==> src/rtl/nibble_serial_sub16_if.sv <==
// rtl/nibble_serial_sub16_if.sv - operand/result handshake bundle for nibble_serial_sub16
interface nibble_serial_sub16_if #(
  parameter int WIDTH = 16
);
  logic             in_valid;
  logic             in_ready;
  logic [WIDTH-1:0] a;
  logic [WIDTH-1:0] b;
  logic             bin;
  logic             out_valid;
  logic             out_ready;
  logic [WIDTH-1:0] diff;
  logic             bout;
  logic             ovf;

  modport master (
    output in_valid, a, b, bin, out_ready,
    input  in_ready, out_valid, diff, bout, ovf
  );

  modport slave (
    input  in_valid, a, b, bin, out_ready,
    output in_ready, out_valid, diff, bout, ovf
  );
endinterface

==> src/rtl/nibble_serial_sub16.sv <==
// rtl/nibble_serial_sub16.sv - nibble-serial ripple-borrow subtractor, diff = a - b - bin
// One operation in flight; NIB bits per RUN cycle with the borrow registered between slices.
module nibble_serial_sub16 #(
  parameter int WIDTH = 16,
  parameter int NIB   = 4
) (
  input  logic                 clk,
  input  logic                 rst_n,
  nibble_serial_sub16_if.slave bus
);

  localparam int STEPS = WIDTH / NIB;
  localparam int CW    = (STEPS > 1) ? $clog2(STEPS) : 1;
  localparam logic [CW-1:0] LAST = CW'(STEPS - 1);

  typedef enum logic [1:0] {
    IDLE = 2'd0,
    RUN  = 2'd1,
    DONE = 2'd2
  } state_t;

  state_t           state_q;
  state_t           state_d;
  logic [WIDTH-1:0] opa_q;
  logic [WIDTH-1:0] opb_q;
  logic [WIDTH-1:0] diff_q;
  logic             br_q;
  logic             bout_q;
  logic             ovf_q;
  logic [CW-1:0]    cnt_q;

  logic [NIB-1:0]       slice_d;
  logic                 slice_bmsb;
  logic                 slice_bout;
  logic [WIDTH+NIB-1:0] diff_cat;
  logic                 accept;
  logic                 last_step;

  assign accept    = bus.in_valid && (state_q == IDLE);
  assign last_step = (state_q == RUN) && (cnt_q == LAST);

  // slice_bmsb is the borrow entering the top bit of the slice; on the final
  // step that is the borrow into bit WIDTH-1, needed for signed overflow.
  always_comb begin : slice
    logic bw;
    slice_d    = '0;
    slice_bmsb = 1'b0;
    bw         = br_q;
    for (int i = 0; i < NIB; i++) begin
      slice_d[i] = opa_q[i] ^ opb_q[i] ^ bw;
      if (i == NIB - 1) begin
        slice_bmsb = bw;
      end
      bw = (~opa_q[i] & opb_q[i]) | (~(opa_q[i] ^ opb_q[i]) & bw);
    end
    slice_bout = bw;
  end

  assign diff_cat = {slice_d, diff_q};

  always_comb begin
    state_d = state_q;
    unique case (state_q)
      IDLE:    if (bus.in_valid) state_d = RUN;
      RUN:     if (cnt_q == LAST) state_d = DONE;
      DONE:    if (bus.out_ready) state_d = IDLE;
      default: state_d = IDLE;
    endcase
  end

  always_ff @(posedge clk or negedge rst_n) begin
    if (!rst_n) begin
      state_q <= IDLE;
    end else begin
      state_q <= state_d;
    end
  end

  always_ff @(posedge clk or negedge rst_n) begin
    if (!rst_n) begin
      opa_q  <= '0;
      opb_q  <= '0;
      br_q   <= 1'b0;
      cnt_q  <= '0;
      diff_q <= '0;
      bout_q <= 1'b0;
      ovf_q  <= 1'b0;
    end else if (accept) begin
      opa_q <= bus.a;
      opb_q <= bus.b;
      br_q  <= bus.bin;
      cnt_q <= '0;
    end else if (state_q == RUN) begin
      // Slice result enters from the MSB side, so after STEPS shifts the
      // first slice computed sits in the least significant nibble.
      diff_q <= diff_cat[WIDTH+NIB-1:NIB];
      opa_q  <= opa_q >> NIB;
      opb_q  <= opb_q >> NIB;
      br_q   <= slice_bout;
      cnt_q  <= cnt_q + CW'(1);
      if (last_step) begin
        bout_q <= slice_bout;
        ovf_q  <= slice_bmsb ^ slice_bout;
        cnt_q  <= '0;
      end
    end
  end

  assign bus.in_ready  = (state_q == IDLE);
  assign bus.out_valid = (state_q == DONE);
  assign bus.diff      = diff_q;
  assign bus.bout      = bout_q;
  assign bus.ovf       = ovf_q;

endmodule

==> src/flat_wrapper.sv <==
// flat-port wrapper written by rule: the top's interface ports become plain ports
module nibble_serial_sub16_flat 
#(
  parameter int WIDTH = 16,
  parameter int NIB   = 4
)
  (clk, rst_n, bus_in_valid, bus_a, bus_b, bus_bin, bus_out_ready, bus_in_ready, bus_out_valid, bus_diff, bus_bout, bus_ovf);
  nibble_serial_sub16_if #(.WIDTH(WIDTH)) bus_i ();
  input  logic clk;
  input  logic rst_n;
  input wire logic [$bits(bus_i.in_valid)-1:0] bus_in_valid;
  input wire logic [$bits(bus_i.a)-1:0] bus_a;
  input wire logic [$bits(bus_i.b)-1:0] bus_b;
  input wire logic [$bits(bus_i.bin)-1:0] bus_bin;
  input wire logic [$bits(bus_i.out_ready)-1:0] bus_out_ready;
  output wire logic [$bits(bus_i.in_ready)-1:0] bus_in_ready;
  output wire logic [$bits(bus_i.out_valid)-1:0] bus_out_valid;
  output wire logic [$bits(bus_i.diff)-1:0] bus_diff;
  output wire logic [$bits(bus_i.bout)-1:0] bus_bout;
  output wire logic [$bits(bus_i.ovf)-1:0] bus_ovf;
  assign bus_i.in_valid = bus_in_valid;
  assign bus_i.a = bus_a;
  assign bus_i.b = bus_b;
  assign bus_i.bin = bus_bin;
  assign bus_i.out_ready = bus_out_ready;
  assign bus_in_ready = bus_i.in_ready;
  assign bus_out_valid = bus_i.out_valid;
  assign bus_diff = bus_i.diff;
  assign bus_bout = bus_i.bout;
  assign bus_ovf = bus_i.ovf;
  nibble_serial_sub16 #(.WIDTH(WIDTH), .NIB(NIB)) u_core (.clk(clk), .rst_n(rst_n), .bus(bus_i));
endmodule
==> config.mk <==
export PLATFORM = ihp-sg13g2
export DESIGN_NAME = nibble_serial_sub16_flat
export DESIGN_NICKNAME = d
export VERILOG_FILES = /design/src/rtl/nibble_serial_sub16_if.sv /design/src/rtl/nibble_serial_sub16.sv /design/src/flat_wrapper.sv
export SDC_FILE = /design/constraint.sdc
export NUM_CORES = 1
export LEC_CHECK = 0
export BUFFER_PORTS_ARGS = -buffer_cell sg13g2_buf_1
export CAP_MARGIN = 30
export CORE_UTILIZATION = 45
export CTS_BUF_LIST = sg13g2_buf_4 sg13g2_buf_8 sg13g2_buf_16
export DETAILED_ROUTE_END_ITERATION = 10
export MAX_ROUTING_LAYER = Metal4
export PLACE_DENSITY = 0.75
export SETUP_SLACK_MARGIN = 0.3
export SLEW_MARGIN = 20
export SYNTH_ARGS = -nofsm -noshare
export SYNTH_HDL_FRONTEND = slang
export SYNTH_SLANG_ARGS = --single-unit
export TNS_END_PERCENT = 20
==> constraint.sdc <==
create_clock -name clk -period 2.4 [get_ports clk]
set_clock_uncertainty 0.05 [all_clocks]
set_input_delay 0.24 -clock clk [delete_from_list [all_inputs] [get_ports clk]]
set_output_delay 0.24 -clock clk [all_outputs]
set_load 0.01 [all_outputs]
==> results of run 1 <==
-- routing by layer --
metal	vias up	global-route usage, %	wire length, um
Metal3	20	10.1	3550
Metal2	844	14.9	4080
Metal5	-	-	0
Metal1	1042	-	-
Metal4	0	0	97
-- per-stage QoR --
step                      util [%]  area (sq um)  instances  hold slack, ns
after CTS                     51.4          5120        325          0.0942
after global placement        50.0          4980        315           0.227
after detailed placement      50.0          4980        315           0.229
after global routing          51.4          5120        325          0.0786
final                         51.4          5120        325           0.101
after floorplan                  -          4640        263           0.217
-- state kept, by name (all words and copies together), names as in the netlist --
| signal | count |
|---|---|
| u_core.br_q | 1 |
| u_core.bus.bout | 1 |
| u_core.bus.diff | 16 |
| u_core.bus.ovf | 1 |
| u_core.cnt_q | 2 |
| u_core.opa_q | 16 |
| u_core.opb_q | 16 |
| u_core.state_q | 2 |
-- power groups by stage --
stage	Combinational, W	Clock (W)	Sequential [W]
CTS	0.00109	0.000333	0.00202
floorplan	0.000891	0	0.00199
detailed placement	0.00108	0	0.00204
global placement	0.00105	0	0.00203
finish	0.00108	0.000322	0.00202
global route	0.00122	0.000366	0.00206
-- tightest hold or removal path: cells and delay by family --
kind | cells | cell delay, ns
buffers and inverters | 1 | 0.05
AOI/OAI and AO/OA | 1 | 0.04
and+or+nand+nor | 1 | 0.03
-- logic make-up (layout without fill, tap and decap cells) --
group | Yosys count | count (layout) | synth area share, %
muxes | 12 | 12 | 4.69
and+or+nand+nor | 111 | 111 | 19.4
xor gates and xnor gates | 5 | 5 | 1.56
DFF | 55 | 55 | 58.0
buffers and inverters | 34 | 96 | 6.06
AOI/OAI and AO/OA | 46 | 46 | 10.3
-- final cells by class --
class	count	share of cell area, %
clock buffers	9	2.55
flip-flops and latches	55	52.7
multi-input cells	174	32.6
inverters	3	0.319
clock inverters	1	0.106
repair buffers	83	11.8
-- path summary, 6_finish.rpt --
| kind | end | slack, ns | cells after the start |
|---|---|---|---|
| max in group asynchronous | u_core.bus.diff[15] | 1.46 | 4 |
| min in group asynchronous | u_core.opa_q[9] | 0.22 | 1 |
| max reg2reg | u_core.opa_q[8] | 0.88 | 8 |
| min | u_core.opb_q[13] | 0.10 | 3 |
| min reg2reg | u_core.bus.bout | 0.24 | 2 |
| max | u_core.opa_q[8] | 0.88 | 8 |
-- placed cells by master, fill, tap and decap left out --
cell type  instances
buf_1             83
a21oi_1            2
buf_4              9
xor2_1             2
a221oi_1           2
and3_2             1
a22oi_1           25
dfrbpq_1          55
inv_1              4
nor2b_1            3
nor2_2             2
or4_1              3
mux2_1            12
nor2_1             4
nor2b_2            2
xnor2_1            3
nand2b_2           2
nand2b_1           4
nand4_1            1
nand3_1            3
a21o_1             1
nor4_1             2
nor3_1             1
and2_1             1
or2_1              1
nand2_1           81
o21ai_1           16
==> run summary, run 1 <==
outcome: finished clean
Starting DRT DRC Count: 96
H-Tree Depth: 3
max-slew violation count: 0
Die W: 137 um
Clk pwr share: 9.4%
Total Power: 0.00342 W
clk buf depth: 2
GRT Util Overall: 8.48%
first-pass GRT wire length: 12.6 mm
Initial Util: 46.6%
largest cells by area after synthesis: dfrbpq_1, nand2_1, a22oi_1, mux2_1, buf_1
cell leakage power: 324 nW
Cell Area, Synth: 0.00464 sq mm
WS Path Type: flop to flop
placed wire-length estimate: 6.07 mm
CP max-delay cell: dfrbpq_1
die footprint: 0.0187 sq mm
Yosys cell types: 29
Core Area: 0.00995 sq mm
Comb pwr share: 31.6%
clk root buf: buf_4
hold_sp: bus_b[13]
post-cts gate resize count: 0
Crit path buffers/inverters: 4
Yosys top cell area share: 58.0%
FF-to-FF Start: u_core.state_q[0]
Worst-Skew Late Latency: 0.24 ns
Commonest cells post-synth: nand2_1, dfrbpq_1, a22oi_1
# diodes: 0
crit path max fanout: 8
Sw Ratio: 27.5%
maxcap violations: 0
Syn Nets: 300
Post-Route Setup TNS: 0 ns
via count: 1906
part of the power in registers: 59.0%
register area: 0.00269 sq mm
#FFs+latches synth: 55
# clock sinks: 55
Overflow after GRT: 0
Psw: 0.000941 W
CTS tree: built
Final Cycle Share: 63.1%
area grow syn2layout: 10.2%
IO Count: 57
max incr delay on CP: 0.21 ns
Hold Path Class: input port to flop
share of layout cells above drive strength 1: 4.92%
largest net degree at the start of global routing: 9
Pre-Repair DR Iteration Count: 4
pre-CTS setup slack: 0.913 ns
Slew @ Worst Pin: 0.325 ns
pwr dens: 668 mW/mm^2
top_reg_cell synth: dfrbpq_1
Rows: 26
CP delay by family, top: buffers and inverters
Inserted Clock Buffers: 9
worst rel slew slack: 87.0%
Filler Cells Inserted: 571
final routed DRC violation total: 0
setup bufs post-CTS: 0
largest area contributor in the synthesized netlist: dfrbpq_1
RSZ-0062 raised after global routing: false
WL/cell: 23.8 um
synthesized instance count: 263
Antenna Nets Post-Route: 0
critical-path cell list: nor2_1 -> and2_1 -> buf_1 -> buf_1 -> buf_1 -> buf_1 -> a22oi_1 -> nand2_1
internal power: 0.00248 W
Final GP Congestion: 0.641
CP required: 2.47 ns
Clock transition at path regs: 0.05 ns
vias in the first global route: 2114
IO Port Bufs: 56
synth warn: 1
Total Wirelength: 7.73 mm
WP data arrival: 1.59 ns
n_taps: 0
hold-fix buffers at CTS: 0
Setup Viol. Count Final: 0
crit path launch: u_core.state_q[0]
vias per inst: 5.86
Max IR drop VDD: 0.00575 V
PnR worst setup slack: 0.885 ns
initial antenna violation count: 0
leading cell type by number of instances after synthesis: nand2_1
Syn Area/Cell: 17.7 sq um
max-fanout violation count: 0
NumNets Final: 363
Die Height: 137 um
Worst setup EP type: flop
footprint of the multi-input gates: 0.00167 sq mm
fmax: 0.660 GHz
CP startpoint kind: flop
Fin. Hold Viols: 0
Most common cell on crit path: buf_1
register area share after synthesis: 58.0%
fin crit period: 1.52 ns
Power figures use the tool's default switching activity.
==> run 2: changes to the inputs <==
clock period = 1.4 ns   (was 2.4 ns; I/O delays follow)
==> run 2 against run 1 <==
  * Combinational power is 83% higher
  * Die area did not move
  * Clock power rose by 73%
  * Utilization up 1.6 points
  * First-iteration DRC count fell by 1.0%
  * Largest power group unchanged
  * Critical path type unchanged
  * Sequential share of layout area shrank 1.5 points
  * Fmax rose by 35%
  * Via count grew 3.4%
==> run summary, run 2 (same netlist as run 1, synthesis figures left out) <==
final routed DRC violation total: 0
vias in the first global route: 2119
CP required: 1.46 ns
NumNets Final: 372
Pre-Repair DR Iteration Count: 4
fin crit period: 1.13 ns
placed wire-length estimate: 6.25 mm
Post-Route Setup TNS: 0 ns
Initial Util: 46.6%
pre-CTS setup slack: 0.264 ns
maxcap violations: 0
H-Tree Depth: 3
Antenna Nets Post-Route: 0
Worst-Skew Late Latency: 0.23 ns
RSZ-0062 raised after global routing: true
IO Port Bufs: 56
fmax: 0.889 GHz
max-slew violation count: 0
reg2reg path depth: 5
critical-path cell list: nor2b_2 -> or4_1 -> a221oi_1 -> nor4_2 -> o21ai_1
# clock sinks: 55
n_taps: 0
Crit path buffers/inverters: 0
IO Count: 57
WS Path Type: flop to flop
largest net degree at the start of global routing: 9
WP data arrival: 1.18 ns
Slew @ Worst Pin: 0.235 ns
most frequent cells in the layout: nand2_1, buf_1, dfrbpq_1, a22oi_1, o21ai_1
via count: 1971
Hold Path Sink: u_core.opa_q[15]
area grow syn2layout: 13.7%
FF-to-FF Start: u_core.opa_q[0]
outcome: finished clean
Core Area: 0.00995 sq mm
Die Height: 137 um
PnR worst setup slack: 0.275 ns
# diodes: 0
Clock transition at path regs: 0.05 ns
Rows: 26
Setup Viol. Count Final: 0
initial antenna violation count: 0
Inserted Clock Buffers: 9
die footprint: 0.0187 sq mm
Hold Path Class: input port to flop
max-fanout violation count: 0
CTS tree: built
Worst setup EP type: flop
Fin. Hold Viols: 0
first-pass GRT wire length: 12.8 mm
hold_sp: bus_a[15]
Overflow after GRT: 0
CP startpoint kind: flop
clk buf depth: 2
WL/cell: 24.0 um
Max IR drop VDD: 0.0108 V
crit path max fanout: 5
Final GP Congestion: 0.638
Die W: 137 um
GRT Util Overall: 8.63%
most common cell after layout, fill and taps aside: nand2_1
vias per inst: 5.90
Starting DRT DRC Count: 95
r2r endpoint: u_core.bus.bout
cell leakage power: 313 nW
share of layout cells above drive strength 1: 10.5%
worst rel slew slack: 90.6%
Final Cycle Share: 80.4%
R2R setup slack: 0.27 ns
max incr delay on CP: 0.24 ns
Total Wirelength: 8.02 mm
hold depth: 3
CP delay by family, top: simple AND/OR/NAND/NOR gates
clk root buf: buf_4
CP max-delay cell: or4_1
pwr dens: 1140 mW/mm^2
## run 2: layer usage
metal   global-route usage, %  wire length, um
Metal3                   9.91             3660
Metal4                      0              108
Metal2                   15.6             4250
Metal5                      -                0
## run 2: how the worst max path moves through the flow
stage | from | to | cells past startpoint
after floorplan | u_core.br_q | u_core.bus.diff[15] | 5
after global placement | u_core.state_q[0] | u_core.opa_q[0] | 5
after detailed placement | u_core.state_q[0] | u_core.opb_q[13] | 6
after CTS | u_core.opb_q[0] | u_core.bus.diff[15] | 5
after global routing | u_core.opa_q[0] | u_core.bus.bout | 5
final | u_core.opa_q[0] | u_core.bus.bout | 5
## run 2: what timing repair did
| item | in CTS | in global routing |
|---|---|---|
| pin swaps | 0 | 4 |
| resized for setup | 2 | 13 |
| setup buffers | 0 | 6 |
| endpoints found under the hold margin | 3 | 1 |
| setup endpoints to repair | 28 | 44 |
| hold buffers | 3 | 1 |
## run 2: final cells by class
class,instances,area (sq um)
fillers,581,4670
flip-flops and latches,55,2700
multi-input cells,174,1680
repair buffers,92,744
clock buffers,9,131
inverters,3,16.3
clock inverters,1,5.44
## run 2: power breakdown
part,switching [W],internal [W]
Sequential,0.000306,0.00317
Combinational,0.00104,0.000944
Clock,0.000317,0.000239
Total,0.00166,0.00436
## run 2: stage by stage
step	cells	total power [W]	hold WS, ns	cell area [sq um]	util [%]
floorplan	263	0.00494	0.186	4640	-
global placement	314	0.00530	0.226	4990	50.1
detailed placement	314	0.00538	0.231	4990	50.1
CTS	327	0.00594	0.00236	5180	52.0
global route	334	0.00641	0.0000682	5280	53.0
finish	334	0.00602	0.0183	5280	53.0
## run 2: worst reg2reg max path: stages (launching register included)
cell,delay (ns)
dfrbpq_2,0.21
nor2b_2,0.09
or4_1,0.24
a221oi_1,0.22
nor4_2,0.10
o21ai_1,0.09
==> run 3: changes to the inputs <==
clock period = 1.2 ns   (was 1.4 ns; I/O delays follow)
==> run 3 against run 2 <==
  * Design area rose by 6.6%
  * Largest cell class unchanged
  * Clock power up 23%
  * Register-to-register slack got worse by 0.15 ns
  * Critical endpoint unchanged
  * Sequential power grew 17%
==> run summary, run 3 (same netlist as run 1, synthesis figures left out) <==
Metal4 routed WL: 111 um
Slew @ Worst Pin: 0.196 ns
pwr dens: 1310 mW/mm^2
pre-CTS setup slack: 0.140 ns
vias in the first global route: 2140
hold_sp: bus_b[11]
Die W: 137 um
WS Path Type: flop to flop
die footprint: 0.0187 sq mm
vias per inst: 5.70
hold depth: 3
fmax: 0.932 GHz
n_taps: 0
first-pass GRT wire length: 12.8 mm
# diodes: 0
max-slew violation count: 0
Overflow after GRT: 0
clk buf depth: 2
IO Count: 57
outcome: finished clean
maxcap violations: 0
r2r endpoint: u_core.bus.bout
FF-to-FF Start: u_core.opa_q[0]
largest net degree at the start of global routing: 9
Clock transition at path regs: 0.05 ns
GRT Util Overall: 8.58%
IO Port Bufs: 56
Pre-Repair DR Iteration Count: 4
Total Wirelength: 8.20 mm
WL Metal3: 3.73 mm
Fin. Hold Viols: 0
crit path max fanout: 4
max-fanout violation count: 0
H-Tree Depth: 3
R2R setup slack: 0.13 ns
post-layout util: 56.5%
CP delay by family, top: simple AND/OR/NAND/NOR gates
most common cell after layout, fill and taps aside: buf_1
Placement Cell Area: 0.00506 sq mm
# clock sinks: 55
Total Power: 0.00739 W
Starting DRT DRC Count: 75
clk root buf: buf_4
cell leakage power: 300 nW
Inserted Clock Buffers: 9
CP max-delay cell: or4_1
final instance area: 0.00563 sq mm
fin crit period: 1.07 ns
WP data arrival: 1.13 ns
Core Area: 0.00995 sq mm
placed wire-length estimate: 6.14 mm
CP required: 1.26 ns
Max IR drop VDD: 0.00737 V
initial antenna violation count: 0
final routed DRC violation total: 0
Final GP Congestion: 0.657
Crit path buffers/inverters: 0
Worst setup EP type: flop
RSZ-0062 raised after global routing: true
CTS tree: built
share of layout cells above drive strength 1: 14.0%
max incr delay on CP: 0.24 ns
CP startpoint kind: flop
Antenna Nets Post-Route: 0
reg2reg path depth: 5
PnR worst setup slack: 0.127 ns
Hold Path Class: input port to flop
most frequent cells in the layout: buf_1, nand2_1, dfrbpq_1, a22oi_1, o21ai_1
via count: 2040
Setup Viol. Count Final: 0
area grow syn2layout: 21.2%
critical-path cell list: nor2b_2 -> or4_1 -> a221oi_1 -> nor4_2 -> o21ai_1
Final Cycle Share: 89.4%
NumNets Final: 390
Worst-Skew Late Latency: 0.24 ns
Initial Util: 46.6%
Hold Path Sink: u_core.opb_q[11]
WL/cell: 22.9 um
Rows: 26
Post-Route Setup TNS: 0 ns
Die Height: 137 um
worst rel slew slack: 92.2%
wl on Metal2: 4.36 mm
==> run 3: power by group <==
group	internal, W	total (W)	switching [W]
registers	0.00371	0.00406	0.000353
clock network	0.000295	0.000686	0.000391
logic	0.00135	0.00264	0.00129
total	0.00535	0.00739	0.00204
==> run 3: tightest hold or removal path: cells and delay by family <==
kind / cells / cell delay [ns]
buf+inv: 1 / 0.05
compound gates: 1 / 0.06
simple gates: 1 / 0.04
==> run 3: layout make-up <==
| cell class | count | area [sq um] |
|---|---|---|
| clock buffers | 9 | 131 |
| fillers | 545 | 4330 |
| inverters | 3 | 16.3 |
| clock inverters | 7 | 38.1 |
| multi-input cells | 174 | 1700 |
| repair buffers | 110 | 1030 |
| flip-flops and latches | 55 | 2710 |
==> run 3: repair_timing <==
| item | CTS | global route |
|---|---|---|
| endpoints found under the setup margin | 51 | 53 |
| setup buffers | 6 | 12 |
| resized for setup | 13 | 14 |
| pin swaps | 4 | 10 |
| endpoints found under the hold margin | 8 | 0 |
| hold buffers | 8 | 0 |
==> run 3: per-stage QoR <==
step                cells  hold WS (ns)
global placement      316         0.225
detailed placement    316         0.229
CTS                   346       0.00904
floorplan             263         0.166
global route          358       0.00309
finish                358        0.0192
==> run 3: per-layer routing <==
layer / vias up / share of wire (%) / global-route usage [%]
Metal4: 0 / 1.4 / 0.152
Metal1: 1108 / - / -
Metal3: 23 / 46 / 10.4
Metal2: 909 / 53 / 14.7
Metal5: - / 0 / -
==> run 3: worst max-delay path by stage <==
stage	end	slack, ns	depth (start not counted)	from
finish	u_core.bus.bout	0.13	5	u_core.opa_q[0]
CTS	u_core.bus.bout	0.16	5	u_core.opa_q[0]
global route	u_core.bus.bout	0.06	5	u_core.opa_q[0]
global placement	u_core.opa_q[3]	0.17	6	u_core.state_q[1]
floorplan	u_core.bus.bout	0.24	5	u_core.opa_q[1]
detailed placement	u_core.opa_q[10]	0.14	6	u_core.state_q[1]
